$ cat src/rtl/seq_pattern_tx_pkg.sv
// Shared definitions for the serial pattern transmitter and the detector benches that consume it.
package seq_pattern_tx_pkg;

    typedef logic [1:0] state_t;

    localparam state_t ST_IDLE  = 2'd0;
    localparam state_t ST_SHIFT = 2'd1;
    localparam state_t ST_DONE  = 2'd2;

    // Serial pattern counted by the transmitter and searched for by the detectors.
    localparam logic [2:0] PATTERN = 3'b011;

endpackage

$ cat src/rtl/seq_pattern_tx_pat_monitor.sv
// Counts PATTERN occurrences in the transmitted bit stream, using only bits of the current frame.
module seq_pattern_tx_pat_monitor
    import seq_pattern_tx_pkg::*;
#(
    parameter int CNT_W = 8
) (
    input  logic             clk,
    input  logic             rst_n,
    input  logic             clear,
    input  logic             bit_in,
    input  logic             bit_valid,
    output logic [CNT_W-1:0] pat_cnt
);

    logic [1:0]       hist_q, hist_d;
    logic [1:0]       hist_vld_q, hist_vld_d;
    logic [CNT_W-1:0] cnt_q, cnt_d;
    logic [1:0]       hist_base;
    logic [1:0]       vld_base;
    logic [CNT_W-1:0] cnt_base;

    // The first bit of a frame arrives together with the clear, so the clear
    // is applied to the base values before the new bit is folded in.
    always_comb begin
        hist_base  = clear ? 2'b00 : hist_q;
        vld_base   = clear ? 2'b00 : hist_vld_q;
        cnt_base   = clear ? '0 : cnt_q;
        hist_d     = hist_base;
        hist_vld_d = vld_base;
        cnt_d      = cnt_base;
        if (bit_valid) begin
            hist_d     = {hist_base[0], bit_in};
            hist_vld_d = {vld_base[0], 1'b1};
            if ((&vld_base) && ({hist_base, bit_in} == PATTERN) &&
                (cnt_base != {CNT_W{1'b1}})) begin
                cnt_d = cnt_base + CNT_W'(1);
            end
        end
    end

    always_ff @(posedge clk or negedge rst_n) begin
        if (!rst_n) begin
            hist_q     <= 2'b00;
            hist_vld_q <= 2'b00;
            cnt_q      <= '0;
        end else begin
            hist_q     <= hist_d;
            hist_vld_q <= hist_vld_d;
            cnt_q      <= cnt_d;
        end
    end

    assign pat_cnt = cnt_q;

endmodule

$ cat src/rtl/seq_pattern_tx.sv
// Serial bit-pattern transmitter: loads a word on start and shifts eff_len bits out MSB-first,
// pulsing done after the last bit and counting 011 occurrences in the sent frame.
module seq_pattern_tx
    import seq_pattern_tx_pkg::*;
#(
    parameter int WIDTH = 8,
    parameter int LEN_W = $clog2(WIDTH + 1),
    parameter int CNT_W = 8
) (
    input  logic             clk,
    input  logic             rst_n,
    input  logic             start,
    input  logic [WIDTH-1:0] data_in,
    input  logic [LEN_W-1:0] len,
    output logic             out,
    output logic             out_valid,
    output logic             busy,
    output logic             done,
    output logic [CNT_W-1:0] pat_cnt
);

    state_t           state_q, state_d;
    logic [WIDTH-1:0] sh_q, sh_d;
    logic [LEN_W-1:0] cnt_q, cnt_d;
    logic             out_q, out_d;
    logic             out_valid_q, out_valid_d;
    logic             busy_q, busy_d;
    logic             done_q, done_d;
    logic             clear_d;
    logic [LEN_W-1:0] eff_len;
    logic [WIDTH-1:0] aligned;

    // Frame bits are left-aligned so the first bit always sits at the MSB.
    assign eff_len = (len > LEN_W'(WIDTH)) ? LEN_W'(WIDTH) : len;
    assign aligned = data_in << (LEN_W'(WIDTH) - eff_len);

    always_ff @(posedge clk or negedge rst_n) begin
        if (!rst_n) begin
            state_q <= ST_IDLE;
        end else begin
            state_q <= state_d;
        end
    end

    always_comb begin
        state_d = ST_IDLE;
        case (state_q)
            ST_SHIFT: state_d = (cnt_q == '0) ? ST_DONE : ST_SHIFT;
            ST_DONE:  state_d = ST_IDLE;
            default: begin
                if (start) begin
                    state_d = (eff_len != '0) ? ST_SHIFT : ST_DONE;
                end
            end
        endcase
    end

    // cnt_q holds the number of bits still to send after the one on out.
    always_comb begin
        sh_d        = sh_q;
        cnt_d       = cnt_q;
        out_d       = 1'b0;
        out_valid_d = 1'b0;
        busy_d      = 1'b0;
        done_d      = 1'b0;
        clear_d     = 1'b0;
        case (state_q)
            ST_SHIFT: begin
                busy_d = 1'b1;
                if (cnt_q != '0) begin
                    out_d       = sh_q[WIDTH-1];
                    out_valid_d = 1'b1;
                    sh_d        = sh_q << 1;
                    cnt_d       = cnt_q - LEN_W'(1);
                end else begin
                    done_d = 1'b1;
                end
            end
            ST_DONE: begin
            end
            default: begin
                if (start) begin
                    clear_d = 1'b1;
                    busy_d  = 1'b1;
                    if (eff_len != '0) begin
                        out_d       = aligned[WIDTH-1];
                        out_valid_d = 1'b1;
                        sh_d        = aligned << 1;
                        cnt_d       = eff_len - LEN_W'(1);
                    end else begin
                        sh_d   = '0;
                        cnt_d  = '0;
                        done_d = 1'b1;
                    end
                end
            end
        endcase
    end

    always_ff @(posedge clk or negedge rst_n) begin
        if (!rst_n) begin
            sh_q        <= '0;
            cnt_q       <= '0;
            out_q       <= 1'b0;
            out_valid_q <= 1'b0;
            busy_q      <= 1'b0;
            done_q      <= 1'b0;
        end else begin
            sh_q        <= sh_d;
            cnt_q       <= cnt_d;
            out_q       <= out_d;
            out_valid_q <= out_valid_d;
            busy_q      <= busy_d;
            done_q      <= done_d;
        end
    end

    seq_pattern_tx_pat_monitor #(
        .CNT_W (CNT_W)
    ) u_pat_monitor (
        .clk       (clk),
        .rst_n     (rst_n),
        .clear     (clear_d),
        .bit_in    (out_d),
        .bit_valid (out_valid_d),
        .pat_cnt   (pat_cnt)
    );

    assign out       = out_q;
    assign out_valid = out_valid_q;
    assign busy      = busy_q;
    assign done      = done_q;

endmodule

$ cat config.mk
export PLATFORM = ihp-sg13g2
export DESIGN_NAME = seq_pattern_tx
export DESIGN_NICKNAME = d
export VERILOG_FILES = /design/src/rtl/seq_pattern_tx_pkg.sv /design/src/rtl/seq_pattern_tx_pat_monitor.sv /design/src/rtl/seq_pattern_tx.sv
export SDC_FILE = /design/constraint.sdc
export NUM_CORES = 1
export LEC_CHECK = 0
export BUFFER_PORTS_ARGS = -buffer_cell sg13g2_buf_2
export CORE_ASPECT_RATIO = 0.8
export CORE_MARGIN = 18
export CORE_UTILIZATION = 57
export DETAILED_ROUTE_END_ITERATION = 16
export PLACE_DENSITY = 0.87
export SLEW_MARGIN = 40
export SYNTH_ARGS = -nofsm -noshare
export SYNTH_HDL_FRONTEND = slang
export SYNTH_SLANG_ARGS = --single-unit
export TNS_END_PERCENT = 1
$ cat constraint.sdc
create_clock -name clk -period 2.2 [get_ports clk]
set_clock_uncertainty 0.2 [all_clocks]
set_input_delay 0.44 -clock clk [delete_from_list [all_inputs] [get_ports clk]]
set_output_delay 0.44 -clock clk [all_outputs]
set_load 0.1 [all_outputs]
$ cat ihp-sg13g2_excerpts/config.mk
# Some lines of ihp-sg13g2/config.mk
# The design's config.mk overrides what is set with ?=.
export DONT_USE_CELLS += \
sg13g2_lgcp_1 \
sg13g2_sighold \
sg13g2_slgcp_1 \
sg13g2_dfrbp_2
export IO_PLACER_V ?= Metal2
export IO_PLACER_H ?= Metal3
export CORE_MARGIN ?= 17.5
export PLACE_DENSITY ?= 0.65
export MIN_ROUTING_LAYER    ?= Metal2
export MAX_ROUTING_LAYER    ?= Metal5
$ cat ihp-sg13g2_excerpts/tech.lef
# Some lines of ihp-sg13g2/lef/sg13g2_tech.lef
LAYER Metal2
  TYPE ROUTING ;
  DIRECTION VERTICAL ;
  PITCH 0.48 ;
  WIDTH 0.20 ;
END Metal2
LAYER Metal3
  TYPE ROUTING ;
  DIRECTION HORIZONTAL ;
  PITCH 0.42 ;
  WIDTH 0.20 ;
END Metal3
LAYER Metal4
  TYPE ROUTING ;
  DIRECTION VERTICAL ;
  PITCH 0.48 ;
  WIDTH 0.20 ;
END Metal4
LAYER Metal5
  TYPE ROUTING ;
  DIRECTION HORIZONTAL ;
  PITCH 0.42 ;
  WIDTH 0.20 ;
END Metal5
# Some lines of ihp-sg13g2/lef/sg13g2_stdcell.lef
SITE CoreSite
  CLASS CORE ;
  SIZE 0.48 BY 3.78 ;
END CoreSite
$ cat ihp-sg13g2_excerpts/setRC.tcl
# Some lines of ihp-sg13g2/setRC.tcl
# Resistance in kohm and capacitance in pF, per um of wire. Final timing uses extracted values instead.
set_layer_rc -layer Metal2 -resistance 2.53519E-03 -capacitance 1.69121E-04
set_layer_rc -layer Metal3 -resistance 1.54329E-03 -capacitance 1.82832E-04
set_layer_rc -layer Metal4 -resistance 6.31424E-04 -capacitance 1.66454E-04
set_layer_rc -layer Metal5 -resistance 6.84051E-04 -capacitance 8.57431E-05
set_wire_rc -signal -resistance 2.07259E-03 -capacitance 1.73072E-04
set_wire_rc -clock -resistance 2.48603E-03 -capacitance 1.44812E-04
$ cat ihp-sg13g2_excerpts/cells.lib
/* Parts of the Liberty data used for synthesis and timing (excerpt, values as in the source). It
   holds, for a selection of cell families, the type with the most total area after synthesis (run
   1). Some cells of the worst setup path after layout (run 1) are included. Delay tables are given
   for some arcs of that path, cut to the rows and columns near its slews and loads. Of an arc's
   conditions, only those that set its delay on the path are kept. Other cells, attributes and
   tables are omitted. */
/* ihp-sg13g2/lib/sg13g2_stdcell_typ_1p20V_25C.lib */
library (sg13g2_stdcell_typ_1p20V_25C) {
  delay_model : table_lookup;
  capacitive_load_unit (1,pf);
  leakage_power_unit : "1pW";
  time_unit : "1ns";
  voltage_unit : "1V";
  nom_temperature : 25;
  nom_voltage : 1.2;
  operating_conditions (sg13g2_stdcell_typ_1p20V_25C) {
    process : 1;
    temperature : 25;
    voltage : 1.2;
  }
  lu_table_template (TIMING_DELAY_7x7ds1) {
    variable_1 : input_net_transition;
    variable_2 : total_output_net_capacitance;
  }
  cell (sg13g2_a21o_1) {
    area : 12.7008;
    cell_leakage_power : 158.296;
    pin (X) {
      direction : "output";
      function : "((A1*A2)+B1)";
      max_capacitance : 0.3;
      timing () {
        related_pin : "B1";
        timing_sense : positive_unate;
        timing_type : combinational;
        when : "(A1 * !A2)";
        cell_fall (TIMING_DELAY_7x7ds1) {
          index_1 ("0.0186, 0.0966");
          index_2 ("0.001, 0.0234");
          values ( \
            "0.0901402, 0.154753", \
            "0.12255, 0.187535" \
          );
        }
      }
    }
    pin (A1) {
      direction : "input";
      capacitance : 0.00271758;
    }
    pin (A2) {
      direction : "input";
      capacitance : 0.00280734;
    }
    pin (B1) {
      direction : "input";
      capacitance : 0.00263163;
    }
  }
  cell (sg13g2_a21oi_1) {
    area : 9.072;
    pin (Y) {
      direction : "output";
      function : "!((A1*A2)+B1)";
      max_capacitance : 0.3;
      timing () {
        related_pin : "A2";
        timing_sense : negative_unate;
        timing_type : combinational;
        cell_rise (TIMING_DELAY_7x7ds1) {
          index_1 ("0.0186, 0.0966, 0.174");
          index_2 ("0.001, 0.0234");
          values ( \
            "0.0549455, 0.186451", \
            "0.0831245, 0.219637", \
            "0.100136, 0.247476" \
          );
        }
      }
    }
    pin (A1) {
      direction : "input";
      capacitance : 0.00301392;
    }
    pin (A2) {
      direction : "input";
      capacitance : 0.00304949;
    }
    pin (B1) {
      direction : "input";
      capacitance : 0.00287829;
    }
  }
  cell (sg13g2_buf_1) {
    area : 7.2576;
    pin (X) {
      direction : "output";
      function : "A";
      max_capacitance : 0.3;
      timing () {
        related_pin : "A";
        timing_sense : positive_unate;
        timing_type : combinational;
        cell_rise (TIMING_DELAY_7x7ds1) {
          index_1 ("0.0966, 0.174, 0.3294");
          index_2 ("0.0234, 0.039, 0.0648");
          values ( \
            "0.149228, 0.192875, 0.26469", \
            "0.170779, 0.214343, 0.286279", \
            "0.202704, 0.246186, 0.317797" \
          );
        }
      }
    }
    pin (A) {
      direction : "input";
      capacitance : 0.00226339;
    }
  }
  cell (sg13g2_buf_2) {
    area : 9.072;
    pin (X) {
      direction : "output";
      function : "A";
      max_capacitance : 0.6;
      timing () {
        related_pin : "A";
        timing_sense : positive_unate;
        timing_type : combinational;
        cell_fall (TIMING_DELAY_7x7ds1) {
          index_1 ("0.0186, 0.0966");
          index_2 ("0.001, 0.0468, 0.078");
          values ( \
            "0.0610477, 0.122568, 0.157706", \
            "0.0973287, 0.160149, 0.195372" \
          );
        }
      }
    }
    pin (A) {
      direction : "input";
      capacitance : 0.00261926;
    }
  }
  cell (sg13g2_dfrbpq_1) {
    area : 48.9888;
    cell_leakage_power : 510.516;
    pin (Q) {
      direction : "output";
      function : "IQ";
      max_capacitance : 0.3;
    }
    pin (CLK) {
      direction : "input";
      capacitance : 0.00276968;
    }
    pin (D) {
      direction : "input";
      capacitance : 0.00141962;
    }
    pin (RESET_B) {
      direction : "input";
      capacitance : 0.00508666;
    }
    ff (IQ,IQN) {
      clear : "RESET_B'";
      clocked_on : "CLK";
      next_state : "D";
    }
  }
  cell (sg13g2_mux2_1) {
    area : 18.144;
    pin (X) {
      direction : "output";
      function : "(!S*A0)+(S*A1)";
      max_capacitance : 0.3;
      timing () {
        related_pin : "S";
        timing_sense : negative_unate;
        timing_type : combinational;
        when : "(A0 * !A1)";
        cell_rise (TIMING_DELAY_7x7ds1) {
          index_1 ("0.0186, 0.0966, 0.174");
          index_2 ("0.001, 0.0234");
          values ( \
            "0.115562, 0.184804", \
            "0.148863, 0.218209", \
            "0.169573, 0.238893" \
          );
        }
      }
    }
    pin (A0) {
      direction : "input";
      capacitance : 0.00278055;
    }
    pin (A1) {
      direction : "input";
      capacitance : 0.00288461;
    }
    pin (S) {
      direction : "input";
      capacitance : 0.00505031;
    }
  }
  cell (sg13g2_nand3_1) {
    area : 9.072;
    pin (Y) {
      direction : "output";
      function : "!(A*B*C)";
      max_capacitance : 0.3;
      timing () {
        related_pin : "B";
        timing_sense : negative_unate;
        timing_type : combinational;
        cell_fall (TIMING_DELAY_7x7ds1) {
          index_1 ("0.0186, 0.0966, 0.174");
          index_2 ("0.001, 0.0234, 0.039");
          values ( \
            "0.0533148, 0.188643, 0.281644", \
            "0.0793009, 0.223065, 0.316535", \
            "0.0964369, 0.254611, 0.349713" \
          );
        }
      }
    }
    pin (A) {
      direction : "input";
      capacitance : 0.00287977;
    }
    pin (B) {
      direction : "input";
      capacitance : 0.00300949;
    }
    pin (C) {
      direction : "input";
      capacitance : 0.00297917;
    }
  }
  cell (sg13g2_nor2_1) {
    area : 7.2576;
    cell_leakage_power : 82.9235;
    pin (Y) {
      direction : "output";
      function : "!(A+B)";
      max_capacitance : 0.3;
    }
    pin (A) {
      direction : "input";
      capacitance : 0.00304068;
    }
    pin (B) {
      direction : "input";
      capacitance : 0.00291906;
    }
  }
  cell (sg13g2_o21ai_1) {
    area : 9.072;
    cell_leakage_power : 126.64;
    pin (Y) {
      direction : "output";
      function : "!((A1+A2)*B1)";
      max_capacitance : 0.3;
      timing () {
        related_pin : "A2";
        timing_sense : negative_unate;
        timing_type : combinational;
        cell_fall (TIMING_DELAY_7x7ds1) {
          index_1 ("0.0186, 0.0966, 0.174");
          index_2 ("0.001, 0.0234");
          values ( \
            "0.0393224, 0.133673", \
            "0.0625656, 0.168741", \
            "0.0752713, 0.197652" \
          );
        }
      }
    }
    pin (A1) {
      direction : "input";
      capacitance : 0.00337155;
    }
    pin (A2) {
      direction : "input";
      capacitance : 0.0033406;
    }
    pin (B1) {
      direction : "input";
      capacitance : 0.00320963;
    }
  }
}
Yosys cells after proc, flatten, opt, wreduce, memory -nomap -nowiden
Index checks and enable logic that the tools add are counted.
W data, S select, Z words.
{ "classes": {"n_bitwise": 1, "n_reduce_logical": 9, "add_sub_neg": 4, "eq_ne": 5, "mux": 35, "shifts": 1, "magnitude_cmp": 1} }
{ "ops": {"columns": ["operator", "n"], "rows": [
  ["$mux W8", 6],
  ["$mux W4", 4],
  ["$pmux W8 S2", 1],
  ["$mux W2", 7],
  ["$mux W1", 11],
  ["$add A8 B1 Y8 const B", 1],
  ["$ne A8 B8 Y1 const B", 1],
  ["$pmux W1 S2", 4],
  ["$pmux W4 S2", 1],
  ["$reduce_bool A4 Y1", 2],
  ["$shl A8 B4 Y8", 1],
  ["$sub A4 B1 Y4 const B", 2],
  ["$gt A4 B4 Y1 const B", 1],
  ["$logic_not A4 Y1", 1],
  ["$pmux W2 S2", 1],
  ["$sub A4 B4 Y4 const A", 1],
  ["$eq A3 B2 Y1 const B", 1],
  ["$reduce_and A3 Y1", 1],
  ["$eq A2 B1 Y1 const B", 1],
  ["$eq A2 B2 Y1 const B", 1],
  ["$logic_and A1 B1 Y1", 2],
  ["$ne A2 B2 Y1 const B", 1],
  ["$reduce_and A2 Y1", 1],
  ["$reduce_bool A2 Y1", 1],
  ["2 further kinds", 2]
]} }
{ "totals": {"output_inout_bits": 12, "wordCells": 66, "register_bits": 30} }

Depth between registers and ports, before layout
Gate-level depths: netlist (run 1).
{ "depth": {"word_depth": 12, "mapped_depth": 9} }

Hierarchy
Synthesis (run 1) repeated with hierarchy kept, for this count alone.
{ "unflattened": {"hier_cells": 196, "area_unflattened_um2": 3104.1} }
{ "modules_own_cells": {"columns": ["mod", "area_each_um2", "instances", "cells_per_inst", "seq_area_each_um2"], "rows": [
  ["seq_pattern_tx", 1951.9, 1, 128, 734.8],
  ["seq_pattern_tx_pat_monitor", 1152.1, 1, 68, 587.9]
]} }

Worst setup path after synthesis (run 1)
No wires, ideal clock.
{ "synth_timing": {"path_kind": "register to register", "startpoint": "reg, netlist name out_valid", "endpoint": "reg u_pat_monitor.cnt_q[4], in the netlist u_pat_monitor.pat_cnt[4]", "arrival_time_ns": 1.499, "path_buffers": 1, "stages_incl_launch_ff": 8, "setup_slack_ns": 0.375, "required_ns": 1.875, "setup_ns": 0.125, "cell_sequence": "dfrbpq_1 > nand2b_2 > a21oi_2 > a21oi_1 > a221oi_1 > buf_2 > nand3_1 > a21oi_1"} }
{ "synth_lines": {"columns": ["item", "line", "text"], "rows": [
  ["end signal, assigned", "seq_pattern_tx_pat_monitor.sv:49", "cnt_q <= cnt_d;"],
  ["end, declared", "seq_pattern_tx_pat_monitor.sv:17", "logic [CNT_W-1:0] cnt_q, cnt_d;"]
]} }

Final worst setup path (run 1)
{ "layout_timing": {"startpoint": "in len[1]", "endpoint": "reg u_pat_monitor.cnt_q[6], in the netlist u_pat_monitor.pat_cnt[6]"} }
{ "layout_via": {"elab_chain_len": 12, "elab_cells_between_ends": 16} }
{ "layout_rtl": {"columns": ["item", "line", "text"], "rows": [
  ["start, declared", "seq_pattern_tx.sv:14", "input logic [LEN_W-1:0] len,"],
  ["$gt A4 B4 Y1", "seq_pattern_tx.sv:34", "assign eff_len = (len > LEN_W'(WIDTH)) ? LEN_W'(WIDTH) : len;"],
  ["$mux W4 *", "seq_pattern_tx.sv:34", null],
  ["$sub A4 B4 Y4", "seq_pattern_tx.sv:35", "assign aligned = data_in << (LEN_W'(WIDTH) - eff_len);"],
  ["$shl A8 B4 Y8", "seq_pattern_tx.sv:35", null],
  ["$mux W1", "seq_pattern_tx.sv:85", "if (eff_len != '0) begin"],
  ["$mux W1", "seq_pattern_tx.sv:82", "if (start) begin"],
  ["$pmux W1 S2", "seq_pattern_tx.sv:67", "case (state_q)"],
  ["$eq A3 B2 Y1", "seq_pattern_tx_pat_monitor.sv:34", "if ((&vld_base) && ({hist_base, bit_in} == PATTERN) &&"],
  ["$logic_and A1 B1 Y1 (2 in series)", "seq_pattern_tx_pat_monitor.sv:34", null],
  ["$mux W8", "seq_pattern_tx_pat_monitor.sv:34", null],
  ["$mux W8 *", "seq_pattern_tx_pat_monitor.sv:31", "if (bit_valid) begin"],
  ["via u_pat_monitor.cnt_d[6]", "seq_pattern_tx_pat_monitor.sv:17", null]
]} }
Mark *: on every way through the listed nets, which the timed path passes. The rest lies on a longest branch.
A chain may end at the register's enable or synchronous reset.

The excerpt's cells in the synthesized netlist (run 1)
{ "synth_cells_by_type": {"columns": ["lib_cell", "n", "total_area_um2"], "rows": [
  ["dfrbpq_1", 27, 1322.7],
  ["o21ai_1", 21, 190.5],
  ["a21o_1", 13, 165.1],
  ["nor2_1", 19, 137.9],
  ["nand3_1", 13, 117.9],
  ["a21oi_1", 11, 99.8],
  ["mux2_1", 4, 72.6],
  ["buf_1", 5, 36.3],
  ["buf_2", 3, 27.2],
  ["other types (20)", 89, 870.7],
  ["total", 205, 3040.7]
]} }

Cell delays on the worst setup path of the routed design (run 1)
Extracted parasitics: loads include the wires, and delays are computed at the effective capacitance, not at the whole load.
{ "layout_path_start": {"path_kind": "input to register", "port_arrival_ns": 0.4400} }
{ "layout_path_arcs": {"columns": ["lib_cell", "pins", "edge_in_out", "wire_delay_in_ns", "input_transition_ns", "output_load_pF", "cell_delay_ns"], "rows": [
  ["buf_2", "A to X", "fall to fall", 0.0000, 0.0000, 0.0219, 0.0802],
  ["buf_2", "A to X", "fall to fall", 0.0002, 0.0447, 0.0322, 0.1151],
  ["mux2_1", "S to X", "fall to rise", 0.0004, 0.0616, 0.0048, 0.1455],
  ["o21ai_1", "A2 to Y", "rise to fall", 0.0000, 0.0384, 0.0038, 0.0576],
  ["a21o_1", "B1 to X", "fall to fall", 0.0000, 0.0474, 0.0153, 0.1433],
  ["a221oi_1", "B1 to Y", "fall to rise", 0.0004, 0.0631, 0.0186, 0.2693],
  ["buf_1", "A to X", "rise to rise", 0.0002, 0.2876, 0.0283, 0.2076],
  ["nand3_1", "B to Y", "rise to fall", 0.0002, 0.1225, 0.0036, 0.1026],
  ["a21oi_1", "A2 to Y", "fall to rise", 0.0000, 0.0732, 0.0026, 0.0842]
]} }
{ "layout_capture": {"arrival_time_ns": 1.6468, "required_ns": 2.0710, "setup_slack_ns": 0.4242} }

==> results of run 1 <==
[per-layer routing]
| metal | routed length, um | part of all wire, % | vias up | GRT usage (%) |
|---|---|---|---|---|
| Metal5 | 0 | 0 | - | 0 |
| Metal4 | 105 | 2.0 | 0 | 0.1185 |
| Metal3 | 2329 | 43 | 29 | 9.732 |
| Metal2 | 2944 | 55 | 710 | 16.59 |
| Metal1 | - | - | 820 | - |
[worst min-delay path, stage by stage, from the launching register on]
cell and delay (ns):
dfrbpq_1 0.19, nand2_1 0.04, o21ai_1 0.04
[flip-flops by register name, indices dropped and copies added (netlist names)]
register	count
busy	1
cnt_q	4
done	1
out	1
out_valid	1
sh_q	7
u_pat_monitor.hist_q	2
u_pat_monitor.hist_vld_q	2
u_pat_monitor.pat_cnt	8
[report_power, final]
part | internal (mW) | switching [mW] | total (mW)
combinational | 0.213 | 0.445 | 0.658
sequential | 0.886 | 0.0689 | 0.955
clock | 0.0854 | 0.102 | 0.187
total | 1.18 | 0.616 | 1.80
[final timing paths]
path	to	slack [ns]	cells past startpoint
hold / removal	sh_q[1]	0.1	2
max in group asynchronous	cnt_q[0]	1.03	3
min in group asynchronous	u_pat_monitor.pat_cnt[1]	0.28	1
setup / recovery	u_pat_monitor.pat_cnt[6]	0.42	9
setup reg to reg	u_pat_monitor.pat_cnt[6]	0.58	6
hold reg to reg	sh_q[1]	0.1	2
[cells in the final DEF (no fill, tap or decap), types with 5 or more instances in the layout]
master	n
and2_1	6
nand2_1	17
nor3_1	5
nor2_1	19
nand2b_1	9
a21o_1	13
nor2b_1	6
buf_1	16
buf_2	27
a22oi_1	5
inv_1	16
buf_4	5
nand3_1	13
a221oi_1	6
o21ai_1	21
dfrbpq_1	27
a21oi_1	11
[logic make-up after synthesis]
family	Yosys count
AO/OA/AOI/OAI	58
AND/OR/NAND/NOR	90
buffers and inverters	24
XOR/XNOR	1
flip-flops	27
multiplexers	5
[stage by stage]
| step | util (%) | cells | hold WS (ns) | area [um2] |
|---|---|---|---|---|
| floorplan | - | 205 | 0.06330 | 3041 |
| global placement | 63.59 | 239 | 0.07877 | 3315 |
| detailed placement | 63.59 | 239 | 0.08301 | 3315 |
| CTS | 65.09 | 245 | 0.09934 | 3393 |
| global route | 65.09 | 245 | 0.1196 | 3393 |
| finish | 65.09 | 245 | 0.09572 | 3393 |
[cell type report]
class	count	area share (%)
clock buffers	5	2.139
clock inverters	1	0.1604
inverters	15	2.406
multi-input cells	154	45.67
flip-flops and latches	27	38.98
repair buffers	43	10.64
==> summary.txt, run 1 <==
Floorplan
  – FP Rows: 17
  – Die area: about 12000 um2
  – Taps Inserted: 0
  – Core ar.: between 5000 and 6000 um2
  – Chip height: 101.3 um
  – I/O pins: 27
  – Initial Util: between 50% and 60%
  – Die width: 117.7 um

Global route
  – Largest net degree at the start of global routing: 9
  – Vias in the first global route: approximately 1500
  – Antenna violations before repair: 0
  – GR Util All Layers: between 6 and 7%
  – Total grt overflow: 0
  – First-pass GRT wire length: about 8800 um

Final layout
  – Synthesis-to-finish area growth: 11.58%
  – Nets: between 200 and 300
  – Storage element area: around 1300 um2
  – Fill cells: around 260
  – Share of cells above drive strength 1: 14.29%
  – # diodes: 0
  – Footprint of the multi-input gates: around 1500 um2

Clock tree
  – CTS tree: built
  – Clk slew on worst S/H paths: 0.05 ns
  – Max Root-Sink Buffers: 2
  – Post-CTS Setup Repair Bufs: 0
  – Htree depth: 2
  – Num CTS Buffers: 5
  – Root Driver: buf_4
  – Later-pin clock latency in the skew report: approximately 0.20 ns
  – Clk sinks: 27
  – Cts hold-fix bufs: 0
  – PostCTS Resize Cnt: 0

Worst setup path
  – Critical path required time: a little over 2 ns
  – Most Frequent Cell on Critical Path: buf_2
  – Worst setup SP type: input pin
  – Worst EP arrival: ~1.7 ns
  – R2R Path Start: done
  – WS Path Type: input pin to flip-flop
  – Crit-path leading delay family: compound AO/OA/AOI/OAI gates
  – Crit path max fanout: 7
  – WP buf/inv: 3
  – CP max stage cell: a221oi_1
  – Setup crit start: len[1]
  – CP cell instances: buf_2 -> buf_2 -> mux2_1 -> o21ai_1 -> a21o_1 -> a221oi_1 -> buf_1 -> nand3_1 -> a21oi_1
  – Worst path max stage delay: 0.27 ns
  – Endpoint class of the critical path: flip-flop

STA
  – Tmin final: ~1.8 ns
  – Final setup margin: between 0.4 and 0.5 ns
  – FMAX: 563.1 MHz
  – Worst-Margin Slew: between 0.3 and 0.4 ns
  – Endpoints failing setup: 0
  – Fin Setup TNS: 0 ns
  – Fin. max-slew vios: 0
  – Slew margin rel.: 87.04%
  – Final hold vios: 0
  – RSZ-0062 raised after global routing: false
  – Final period utilization: approximately four fifths
  – Max-fanout violation count: 0

Yosys
  – Area share of xor/xnor cells in the synthesized design: less than 1%
  – Sequential share of the synthesized area: a little over two fifths
  – Largest family of logic cells by synthesized area: simple AND/OR/NAND/NOR gates
  – Mapped Area: just over 3000 um2
  – Synth top cells by count: dfrbpq_1, o21ai_1, nor2_1, nand2_1, inv_1
  – Syn nets: 220
  – Post-synthesis compound-gate area fraction: 20.58%
  – Most frequent cell after synthesis: dfrbpq_1
  – Mapped Avg Cell Area: 14.83 um2
  – Post-Synthesis Cells: 205
  – Main area contributors after synthesis: dfrbpq_1, o21ai_1, a21o_1
  – Cell variety after synth: 29
  – Synth top area share: approximately 43%
  – Yosys warns: 1
  – Post-synth top area cell: dfrbpq_1
  – Post-synthesis mux area share: under 10%
  – Synth Register Bits: 27
  – Area share of and/or/nand/nor cells after synthesis: roughly a quarter
  – Post-synth top flop: dfrbpq_1

Power and ir drop
  – Peak VDD IR: roughly 8.3 mV
  – PwrDens: 530.4 nW/um2
  – Tot Pwr: 1.800 mW
  – Leakage: approximately 130 nW

Routing
  – 1st-iter DRT viols: 99
  – Vias: 1559
  – Post-route ant nets: 0
  – DR pass1 iterations: 4
  – Post-DR wirelength/cell: between 20 and 25 um
  – Vias/cell: approximately 6.4
  – Residual DRC count: 0
  – Routed Wire Length: between 5000 and 6000 um

Placed design
  – DP Worst Slack: ~0.23 ns
  – Routability Congestion: between 0.4 and 0.5
  – DP HPWL: around 4200 um
  – # port buffers: 26

Run
  – Max-cap violations: 0

Min path
  – Hold Path Origin: sh_q[1]
  – Worst hold-check path type: flip-flop to flip-flop

Outcome
  – Status: finished clean
Power figures use the tool's default switching activity.
==> run 2, diff against run 1 <==
==> constraint.sdc (replaced) <==
create_clock -name clk -period 1.8 [get_ports clk]
set_clock_uncertainty 0.2 [all_clocks]
set_input_delay 0.36 -clock clk [delete_from_list [all_inputs] [get_ports clk]]
set_output_delay 0.36 -clock clk [all_outputs]
set_load 0.1 [all_outputs]
==> run 2 against run 1 <==
Effect of this change:
- via count up 2.5%
- global-route usage is 0.24 points higher
- first-iteration DRC count up 10%
- non-clock buffer count is 5 higher
- total power rose by 24%
- wire length is 3.3% higher
- core utilization is 1.4 points higher
- design area rose by 2.2%
- worst setup slack lost 0.27 ns
- largest power group unchanged
- cell count is 2.9% higher
- clock power up 29%
- largest cell class unchanged
- flip-flop and latch count did not move
==> summary.txt, run 2 (synthesis results as in run 1) <==
Worst setup path
  – Endpoint class of the critical path: flip-flop
  – CP max stage cell: nor2_1
  – Register-to-Register Path Depth: 7
  – CP cell instances: nor2_1 -> a21oi_2 -> buf_1 -> nor2_1 -> buf_1 -> nand2_1 -> o21ai_1
  – RR Endpoint: sh_q[4]
  – Crit path max fanout: 8
  – Critical path required time: between 1.5 and 2 ns
  – Worst EP arrival: around 1.5 ns
  – Worst path max stage delay: about 0.27 ns
  – R2r setup slk: 0.15 ns
  – Worst setup SP type: flip-flop
  – WS Path Type: flip-flop to flip-flop
  – Worst setup endpoint: sh_q[4]
  – Setup crit start: cnt_q[0]
  – R2R Path Start: cnt_q[0]

STA
  – Final period utilization: 91.39%
  – Tmin final: 1.645 ns
  – Slew margin rel.: 87.10%
  – Worst-Margin Slew: about 0.32 ns
  – RSZ-0062 raised after global routing: false
  – Hold WS: roughly 0.090 ns
  – Fin. max-slew vios: 0
  – Max-fanout violation count: 0
  – Final hold vios: 0
  – FMAX: around 600 MHz
  – Endpoints failing setup: 0
  – Fin Setup TNS: 0 ns

Power and ir drop
  – Leakage: roughly 130 nW
  – PwrDens: around 650 nW/um2
  – P_int: ~1.5 mW
  – NetSw: 760.2 uW
  – Tot Pwr: ~2.2 mW
  – Clock power share: around 11%
  – Sw Share: around a third
  – Seq pwr share: between 50% and 60%
  – Peak VDD IR: just under 5 mV
  – Logic pwr share: between 30 and 40%

Placed design
  – # port buffers: 26
  – Placed cell area: roughly 3400 um2
  – Routability Congestion: ~0.46
  – DP HPWL: between 4000 and 5000 um

Min path
  – Worst hold-check path type: flip-flop to flip-flop

Floorplan
  – Core ar.: about 5200 um2
  – I/O pins: 27
  – Die area: 11920 um2
  – FP Rows: 17
  – Taps Inserted: 0
  – Initial Util: about three fifths
  – Chip height: about 100 um
  – Die width: 117.7 um

Clock tree
  – Num CTS Buffers: 5
  – Clk slew on worst S/H paths: 0.05 ns
  – PostCTS Resize Cnt: 0
  – Cts hold-fix bufs: 0
  – Root Driver: buf_4
  – Max Root-Sink Buffers: 2
  – Later-pin clock latency in the skew report: 0.20 ns
  – Post-CTS Setup Repair Bufs: 0
  – Clk sinks: 27
  – CTS tree: built
  – Htree depth: 2

Routing
  – 1st-iter DRT viols: ~110
  – Post-route ant nets: 0
  – Routed Wire Length: between 5000 and 6000 um
  – DR pass1 iterations: 4
  – Vias/cell: 6.341
  – Vias: 1598
  – Residual DRC count: 0
  – Post-DR wirelength/cell: roughly 22 um

Final layout
  – # diodes: 0
  – Share of cells above drive strength 1: about 16%
  – Most frequent cells in the layout: buf_2, dfrbpq_1, o21ai_1, buf_1, nor2_1
  – Most common cell after layout, fill and taps aside: buf_2
  – Fill cells: 265
  – Max FFs per register: 8
  – Design Area, Final: between 3000 and 4000 um2
  – Nets: around 270
  – Synthesis-to-finish area growth: 14.02%
  – Final Core Density: approximately two thirds

Global route
  – GR Util All Layers: between 6 and 7%
  – First-pass GRT wire length: slightly above 9000 um
  – Antenna violations before repair: 0
  – Largest net degree at the start of global routing: 9
  – Vias in the first global route: 1590
  – Total grt overflow: 0

Run
  – Max-cap violations: 0

Outcome
  – Status: finished clean
==> run 2: cell count changes in the layout (fill, tap and decap cells not counted), sizes merged <==
cell / before / now
buf: 48 / 55
==> run 2: worst min path at each step <==
| stage | slack [ns] | depth (start not counted) | endpoint | from |
|---|---|---|---|---|
| after floorplan | 0.06 | 2 | sh_q[1] | sh_q[1] |
| after global placement | 0.08 | 2 | sh_q[3] | sh_q[3] |
| after detailed placement | 0.08 | 2 | sh_q[1] | sh_q[1] |
| after CTS | 0.1 | 2 | sh_q[1] | sh_q[1] |
| after global routing | 0.11 | 2 | sh_q[1] | sh_q[1] |
| final | 0.09 | 2 | sh_q[1] | sh_q[1] |
==> run 2: worst max-delay path: cells and delay by family (launching register included) <==
family / cells / cell delay (ns)
AND/OR/NAND/NOR: 3 / 0.54
flip-flops: 1 / 0.21
buffers and inverters: 2 / 0.38
AO/OA/AOI/OAI: 2 / 0.18
==> run 2: metal layers <==
| layer | share of wire [%] | GRT usage (%) | up-vias | wire length, um |
|---|---|---|---|---|
| Metal1 | - | - | 831 | - |
| Metal2 | 54 | 17.65 | 717 | 3024 |
| Metal3 | 42 | 9.851 | 50 | 2320 |
| Metal4 | 3.8 | 0 | 0 | 210 |
| Metal5 | 0 | 0 | - | 0 |
==> run 2: power by group through the flow <==
stage / clock [mW] / sequential (mW) / combinational, mW
2_1_floorplan: 0 / 1.32 / 0.448
3_3_place_gp: 0 / 1.18 / 0.789
3_5_place_dp: 0 / 1.18 / 0.819
4_1_cts: 0.251 / 1.17 / 0.823
5_1_grt: 0.276 / 1.19 / 0.910
6_report: 0.242 / 1.17 / 0.827
==> run 2: cell type report <==
cell class	instances	area, um2	share of cell area, %
Sequential cell	27	1326	38.25
Inverter	15	81.65	2.355
Timing Repair Buffer	48	417.3	12.04
Clock buffer	7	87.09	2.512
Multi-Input combinational cell	154	1550	44.69
Clock inverter	1	5.443	0.1570
==> run 2: per-stage QoR <==
| stage | worst slack [ns] | instances |
|---|---|---|
| CTS | 0.1759 | 252 |
| global route | 0.03962 | 252 |
| finish | 0.1550 | 252 |
| detailed placement | 0.06630 | 244 |
| global placement | 0.08431 | 244 |
| floorplan | 0.1416 | 205 |
==> run 3, diff against run 2 <==
--- a/config.mk
+++ b/config.mk
@@ -7,11 +7,11 @@
 export LEC_CHECK = 0
 export BUFFER_PORTS_ARGS = -buffer_cell sg13g2_buf_2
 export CORE_ASPECT_RATIO = 0.8
-export CORE_MARGIN = 18
+export CORE_MARGIN = 30
 export CORE_UTILIZATION = 57
 export DETAILED_ROUTE_END_ITERATION = 16
 export PLACE_DENSITY = 0.87
-export SLEW_MARGIN = 40
+export SLEW_MARGIN = 20
 export SYNTH_ARGS = -nofsm -noshare
 export SYNTH_HDL_FRONTEND = slang
 export SYNTH_SLANG_ARGS = --single-unit
==> run 3 against run 2 <==
Effect of this change:
- design area is 0.31% higher
- first-iteration DRC count is 7.3% lower
- clock power hardly changed
- via count is 0.81% higher
- count of clock-buffer cells in the layout stayed put
- cell count is 0.40% higher
- combinational power is 1% higher
- register-to-register slack better by 0.095 ns
- highest routed layer unchanged
==> summary.txt, run 3 (synthesis results as in run 1) <==
STA
  – Fin Setup TNS: 0 ns
  – Worst-Margin Slew: 0.3184 ns
  – Tmin final: around 1.6 ns
  – RSZ-0062 raised after global routing: false
  – Fin. max-slew vios: 0
  – FMAX: between 600 and 700 MHz
  – Final setup margin: 0.2413 ns
  – Endpoints failing setup: 0
  – Final hold vios: 0
  – Max-fanout violation count: 0
  – Final period utilization: between 80 and 90%
  – Slew margin rel.: about 87%

Routing
  – Vias: 1611
  – Post-route ant nets: 0
  – Routed Wire Length: 5933 um
  – Post-DR wirelength/cell: about 23 um
  – Residual DRC count: 0
  – Vias/cell: roughly 6.4
  – DR pass1 iterations: 4
  – 1st-iter DRT viols: 101

Global route
  – GRT busiest layer: Metal2
  – Grt Metal4 use: 0%
  – GR Util All Layers: between 4 and 5%
  – First-pass GRT wire length: 9446 um
  – Metal2 usage: a little under an eighth
  – Vias in the first global route: about 1600
  – Antenna violations before repair: 0
  – Largest net degree at the start of global routing: 9
  – GRT Metal3 Usage: approximately 7.4%
  – Total grt overflow: 0

Outcome
  – Status: finished clean

Placed design
  – # port buffers: 26
  – Routability Congestion: about 0.48
  – DP Worst Slack: ~0.050 ns
  – DP HPWL: about 4800 um

Clock tree
  – Post-CTS Setup Repair Bufs: 0
  – Later-pin clock latency in the skew report: ~0.20 ns
  – Clk sinks: 27
  – Cts hold-fix bufs: 0
  – Root Driver: buf_4
  – Num CTS Buffers: 5
  – CTS tree: built
  – Clk slew on worst S/H paths: around 0.050 ns
  – Max Root-Sink Buffers: 2
  – PostCTS Resize Cnt: 0
  – Htree depth: 2

Floorplan
  – I/O pins: 27
  – Taps Inserted: 0
  – Die area: around 18000 um2
  – Die width: roughly 140 um
  – FP Rows: 17
  – Initial Util: around 58%
  – Chip height: roughly 130 um
  – Core ar.: 5213 um2

Power and ir drop
  – PwrDens: around 650 nW/um2
  – Peak VDD IR: 4.032 mV
  – Leakage: 126.1 nW

Final layout
  – Share of cells above drive strength 1: between 10% and 20%
  – Most frequent cells in the layout: buf_2, dfrbpq_1, buf_1, o21ai_1, nor2_1
  – Final Core Density: 66.72%
  – Synthesis-to-finish area growth: 14.38%
  – # diodes: 0
  – Max FFs per register: 8
  – Nets: roughly 270
  – Most common cell after layout, fill and taps aside: buf_2

Worst setup path
  – R2r setup slk: around 0.25 ns
  – Worst setup SP type: input pin
  – Critical path required time: 1.67 ns
  – Worst EP arrival: 1.43 ns
  – Endpoint class of the critical path: flip-flop
  – Crit path max fanout: 8
  – Register-to-Register Path Depth: 6
  – R2R Path Start: done
  – RR Endpoint: u_pat_monitor.pat_cnt[3]
  – WS Path Type: input pin to flip-flop
  – Worst setup endpoint: u_pat_monitor.pat_cnt[5]
  – Setup crit start: len[1]

Run
  – Max-cap violations: 0

Min path
  – Worst hold-check path type: flip-flop to flip-flop
  – Hold Path Origin: sh_q[2]
-- run 3: metrics by stage --
step                area (um2)  cells  hold WS (ns)  power [mW]
finish                    3478    253       0.09272       2.254
global route              3478    253        0.1025       2.366
CTS                       3478    253       0.09575       2.257
detailed placement        3386    245       0.08020       2.012
global placement          3386    245       0.07602       1.990
floorplan                 3045    205       0.06330       1.765
-- run 3: per-layer routing --
| metal | up-vias | wire length (um) |
|---|---|---|
| Metal4 | 0 | 191 |
| Metal5 | - | 0 |
| Metal1 | 835 | - |
| Metal3 | 46 | 2605 |
| Metal2 | 730 | 3137 |
-- run 3: how the worst min path moves through the flow --
stage               slack (ns)  endpoint  depth (start not counted)
floorplan                 0.06   sh_q[1]                          2
global placement          0.08   sh_q[2]                          2
detailed placement        0.08   sh_q[2]                          2
CTS                        0.1   sh_q[2]                          2
global route              0.10   sh_q[2]                          2
finish                    0.09   sh_q[2]                          2
-- run 3: cell type report --
cell class / instances / area, um2
inverter: 15 / 81.65
fill: 267 / 1735
clock inverter: 1 / 5.443
sequential: 27 / 1326
timing repair buffer: 49 / 428.2
clock buffer: 7 / 87.09
multi-input combinational: 154 / 1550
-- run 3: critical path: stages --
cell      delay, ns
buf_2          0.09
buf_1          0.12
or2_1          0.10
o21ai_1        0.05
a21o_1         0.14
a221oi_1       0.16
buf_2          0.16
buf_8          0.10
nand3_1        0.07
a21oi_1        0.08
-- run 3: power by group --
part           internal, mW  total [mW]  switching, mW
logic                 0.288       0.839          0.551
clock network         0.117       0.244          0.127
registers              1.09        1.17         0.0860
